<file path="src/rtl/mem_arbiter.sv">
// Purpose : arbitrates I-cache and D-cache line misses onto one physical memory port (optional round-robin: MEM_ARBITER_RR_EN).
// Latency : grant edge -> command next cycle; pmem_resp in cycle N -> *_pmem_resp in N+1, IDLE in N+2.
// Backpr. : requests are level-held; a requester simply waits (stalls) until its one-cycle resp pulse.
module mem_arbiter (
  input  logic         clk,
  input  logic         rst,
  // I-cache miss port
  input  logic         i_pmem_read,
  input  logic [31:0]  i_pmem_address,
  output logic [255:0] i_pmem_rdata,
  output logic         i_pmem_resp,
  // D-cache miss port
  input  logic         d_pmem_read,
  input  logic         d_pmem_write,
  input  logic [31:0]  d_pmem_address,
  input  logic [255:0] d_pmem_wdata,
  output logic [255:0] d_pmem_rdata,
  output logic         d_pmem_resp,
  // physical memory port
  output logic         pmem_read,
  output logic         pmem_write,
  output logic [31:0]  pmem_address,
  output logic [255:0] pmem_wdata,
  input  logic [255:0] pmem_rdata,
  input  logic         pmem_resp
);

  typedef enum logic [1:0] {
    IDLE   = 2'd0,
    I_BUSY = 2'd1,
    D_BUSY = 2'd2,
    DONE   = 2'd3
  } state_t;

  state_t         state;
  state_t         state_nxt;
  logic           grant_i;
  logic           grant_d;
  logic           i_pend;
  logic           d_pend;
  logic           busy;
  logic           cmd_write;
  logic [31:0]    cmd_addr;
  logic [255:0]   cmd_wdata;
  logic [255:0]   line_q;
  // 1 = last completed transaction served D, 0 = served I
  logic           last_grant_d;

  assign i_pend = i_pmem_read;
  assign d_pend = d_pmem_read | d_pmem_write;
  assign busy   = (state == I_BUSY) || (state == D_BUSY);

  // Next-state and grant decode; grants only exist in IDLE.
  always_comb begin
    state_nxt = state;
    grant_i   = 1'b0;
    grant_d   = 1'b0;
    case (state)
      IDLE: begin
        if (i_pend && d_pend) begin
`ifdef MEM_ARBITER_RR_EN
          // Tie goes to the side that was not served last.
          grant_d = ~last_grant_d;
          grant_i = last_grant_d;
`else
          // The MEM-stage access is older than the fetch, so D wins ties.
          grant_d = 1'b1;
`endif
        end else if (d_pend) begin
          grant_d = 1'b1;
        end else if (i_pend) begin
          grant_i = 1'b1;
        end
        if (grant_d)      state_nxt = D_BUSY;
        else if (grant_i) state_nxt = I_BUSY;
      end
      I_BUSY, D_BUSY: begin
        if (pmem_resp) state_nxt = DONE;
      end
      DONE:    state_nxt = IDLE;
      default: state_nxt = IDLE;
    endcase
  end

  // State register.
  always_ff @(posedge clk or posedge rst) begin
    if (rst) state <= IDLE;
    else     state <= state_nxt;
  end

  // Latch the winning request on the grant edge; write beats read on the D side.
  always_ff @(posedge clk or posedge rst) begin
    if (rst) begin
      cmd_write <= 1'b0;
      cmd_addr  <= 32'd0;
      cmd_wdata <= 256'd0;
    end else if (grant_d) begin
      cmd_write <= d_pmem_write;
      cmd_addr  <= d_pmem_address;
      cmd_wdata <= d_pmem_wdata;
    end else if (grant_i) begin
      cmd_write <= 1'b0;
      cmd_addr  <= i_pmem_address;
    end
  end

  // Capture returned line and the served side when memory completes.
  always_ff @(posedge clk or posedge rst) begin
    if (rst) begin
      line_q       <= 256'd0;
      last_grant_d <= 1'b1;
    end else if (busy && pmem_resp) begin
      line_q       <= pmem_rdata;
      last_grant_d <= (state == D_BUSY);
    end
  end

  // All outputs come from state or registers only.
  assign pmem_read    = busy & ~cmd_write;
  assign pmem_write   = busy & cmd_write;
  assign pmem_address = cmd_addr;
  assign pmem_wdata   = cmd_wdata;
  assign i_pmem_resp  = (state == DONE) & ~last_grant_d;
  assign d_pmem_resp  = (state == DONE) & last_grant_d;
  assign i_pmem_rdata = line_q;
  assign d_pmem_rdata = line_q;

endmodule

</file>
<file path="config.mk">
export PLATFORM = asap7
export DESIGN_NAME = mem_arbiter
export DESIGN_NICKNAME = d
export VERILOG_FILES = /design/src/rtl/mem_arbiter.sv
export SDC_FILE = /design/constraint.sdc
export NUM_CORES = 1
export LEC_CHECK = 0
export BUFFER_PORTS_ARGS = -buffer_cell BUFx2_ASAP7_75t_R
export CORE_AREA = 1 1 46.6 46.8
export CORNER = TC
export CTS_BUF_LIST = BUFx16f_ASAP7_75t_R
export DETAILED_ROUTE_END_ITERATION = 12
export DIE_AREA = 0 0 47.6 47.8
export GPL_TIMING_DRIVEN = 0
export HOLD_SLACK_MARGIN = 15.0
export PLACE_DENSITY_LB_ADDON = 0.15
export SYNTH_ARGS = -nofsm -noshare
export SYNTH_HDL_FRONTEND = slang
export SYNTH_SLANG_ARGS = --single-unit
</file>
<file path="constraint.sdc">
# times in ps, capacitances in fF
create_clock -name clk -period 2530 [get_ports clk]
set_input_delay 379.5 -clock clk [delete_from_list [all_inputs] [get_ports clk]]
set_output_delay 379.5 -clock clk [all_outputs]
set_load 1 [all_outputs]
</file>
==> results.py <==
metrics = {
    "pwr": {
        "leakage_uw": 0.382,
        "total_power_uw": 1710,
        "ir_drop_mv": 0.668,
        "power_density_mw_per_mm2": 3250,
    },
    "cells_and_area": {
        "fin_nets": 5149,
        "final_common_cell": "BUFx2",
        "area_delta_synth_final_pct": 42.1,
        "stdcell_count": 5013,
        "most-common-layout-cells": "1712 x BUFx2, 556 x INVx1, 548 x DFFASRHQNx1, 548 x TIEHIx1, 513 x OA21x2",
        "drive_above_1_share": 0.582,
        "fin_area_um2": 527,
        "num_antenna_cells": 0,
    },
    "clocking": {
        "cts.sinks": 548,
        "cts_tree": "built",
        "cts_root_buf": "BUFx16f",
        "clock_latency_ps": 87,
        "htreeDepth": 2,
        "cts_setup_buffers": 0,
        "cts_buffer_depth": 3,
        "cts_buffers": 36,
        "clk_transition_reported_paths_ps": 17,
        "hold_buffers": 0,
        "cts_resized": 0,
    },
    "synthesis": {
        "synth_area_leader_cell": "DFFASRHQNx1",
        "avgSynthCellArea_um2": 0.143,
        "synth_top_area_share": 0.560,
        "syn_area_um2": 371,
        "yosysWarningCount": 1,
        "ys_top_cells_by_area": "DFFASRHQNx1 56%, OA21x2 14%, INVx1 6.5%",
        "ys_seq_area_frac": 0.560,
        "ys_ff_latch": 548,
        "synth_cells": 2586,
        "synth.distinct_cells": 21,
    },
    "grt": {
        "track_usage": 0.0919,
        "grt_max_degree": 56,
        "grt-ovfl-total": 0,
        "grt_pass1_vias": 28500,
        "grt_pass1_wl_mm": 23.6,
    },
    "floorplan": {
        "num_rows": 169,
        "io_pins": 1386,
        "dieArea_mm2": 0.00228,
        "die_h_um": 47.8,
        "coreArea_mm2": 0.00208,
        "die_w_um": 47.6,
        "start_util": 0.178,
    },
    "sta": {
        "period_minus_slack_ps": 732,
        "maxSlewViolCount": 0,
        "max_slew_margin": 0.602,
        "worst_hold_slack_ps": 60.8,
        "hold_viol": 0,
        "tightest_slew_ps": 127,
        "skew_ps": 11.3,
        "fmax_mhz": 1370,
        "final-setup-viol-count": 0,
        "rsz0062_at_grt": "false",
        "timing.final.crit_share": 0.289,
    },
    "setup_path": {
        "crit_arrival_ps": 352,
        "end_kind": "primary output",
        "required_ps": 2151,
        "r2r_start": "state[0]",
        "setup.worst_path.class": "reg -> out",
        "path_cells": "BUFx3, XOR2x2, BUFx6f, BUFx3, AND2x2, BUFx2",
        "cpLargestDelayFamily": "buffers and inverters",
        "crit_top_cell": "BUFx3",
        "slowest_delay_ps": 60,
        "crit_start": "state[0]",
        "path_buf_inv": 4,
        "path_max_fanout": 10,
        "critical-path-slowest-cell": "XOR2x2",
        "cp-start-kind": "flop",
    },
    "detailed_routing": {
        "antenna_left": 0,
        "wire_per_inst_um": 3.63,
        "drtIter0Drc": 548,
        "vias": 31700,
        "viasPerCell": 6.32,
        "dr.pass1.iters": 4,
        "drc_errors": 0,
        "routed_wirelength_mm": 18.2,
    },
    "placed_design": {
        "place_inst": 4952,
        "routabilityCongestion": 0.608,
        "dpl_cell_area_um2": 513,
        "dp_hpwl_mm": 15.4,
        "io_buffers": 1384,
    },
    "outcome": {
        "status": "finished clean",
    },
    "job": {
        "max_cap_violations": 0,
    },
    "worst_hold_path": {
        "hp-start": "cmd_write",
        "hold_class": "reg -> reg",
    },
}
## registers in the layout (all words and copies together), names as in the netlist
register	cells
state	2
pmem_address	32
last_grant_d	1
pmem_wdata	256
cmd_write	1
d_pmem_rdata	256
## cell type report
class | count | area, um^2
fillers | 9732 | 1550
flip-flops and latches | 548 | 208
repair buffers | 1396 | 106
multi-input cells | 1079 | 105
plain buffers | 408 | 33.9
inverters | 550 | 24.1
tie cells | 548 | 24.0
well taps | 423 | 12.3
clock buffers | 37 | 11.9
clock inverters | 24 | 1.82
## synth_stat cells
cell / count
OR3x1: 1
NAND2x1: 2
XOR2x2: 1
AO21x1: 259
BUFx4f: 1
BUFx2: 328
INVx1: 550
OA21x2: 513
BUFx3: 29
OR4x1: 1
OA222x2: 32
OR2x2: 259
BUFx6f: 50
NAND2x2: 2
OA211x2: 2
OAI21x1: 1
AND3x1: 2
AOI22x1: 1
AND2x2: 3
DFFASRHQNx1: 548
TIEHIx1: 1
## worst register-to-register path: stages (launching register included)
cell	delay (ps)
DFFASRHQNx1	56
BUFx3	28
XOR2x2	62
BUFx6f	45
BUFx6f	39
AO21x1	24
OA21x2	21
## kinds of logic after synthesis
| logic type | after synthesis | share of synthesized area |
|---|---|---|
| AOI/OAI and AO/OA | 808 | 0.219 |
| xor gates and xnor gates | 1 | 0.000433 |
| buffers and inverters | 958 | 0.156 |
| DFF | 548 | 0.560 |
| other | 1 | 0.000118 |
| and+or+nand+nor | 270 | 0.0641 |
## through the flow
stage	setup TNS, ps	util	worst slack [ps]
final	0	0.254	1798
after global routing	0	0.254	1773
after CTS	0	0.254	1768
after detailed placement	0	0.247	1880
after global placement	-17285	0.244	-839
after floorplan	0	-	74.6
## worst paths after layout
check                           depth (start not counted)               end  slack (ps)
worst max register to register                          6  d_pmem_rdata[40]        2230
worst min register to register                          1         cmd_write          61
max in group asynchronous                               6  pmem_address[10]        1940
min in group asynchronous                               2    pmem_wdata[80]         304
worst max-delay path                                    6        pmem_write        1798
worst min-delay path                                    1         cmd_write          61
## metal layers
metal  track usage  share of wire  wire (um)  up-vias
M7               0              0          0        -
M6               0              0          0        2
M5          0.0651           0.13       2360        6
M4          0.0726           0.16       2860      937
M3           0.140           0.35       6450     2299
M2           0.188           0.36       6520    17300
M1               -              -          -    11100
## power breakdown
group / switching (uW) / internal [uW]
combinational: 464 / 546
clock: 102 / 104
sequential: 34.5 / 463
No activity file was read; power rests on OpenSTA's default activity.
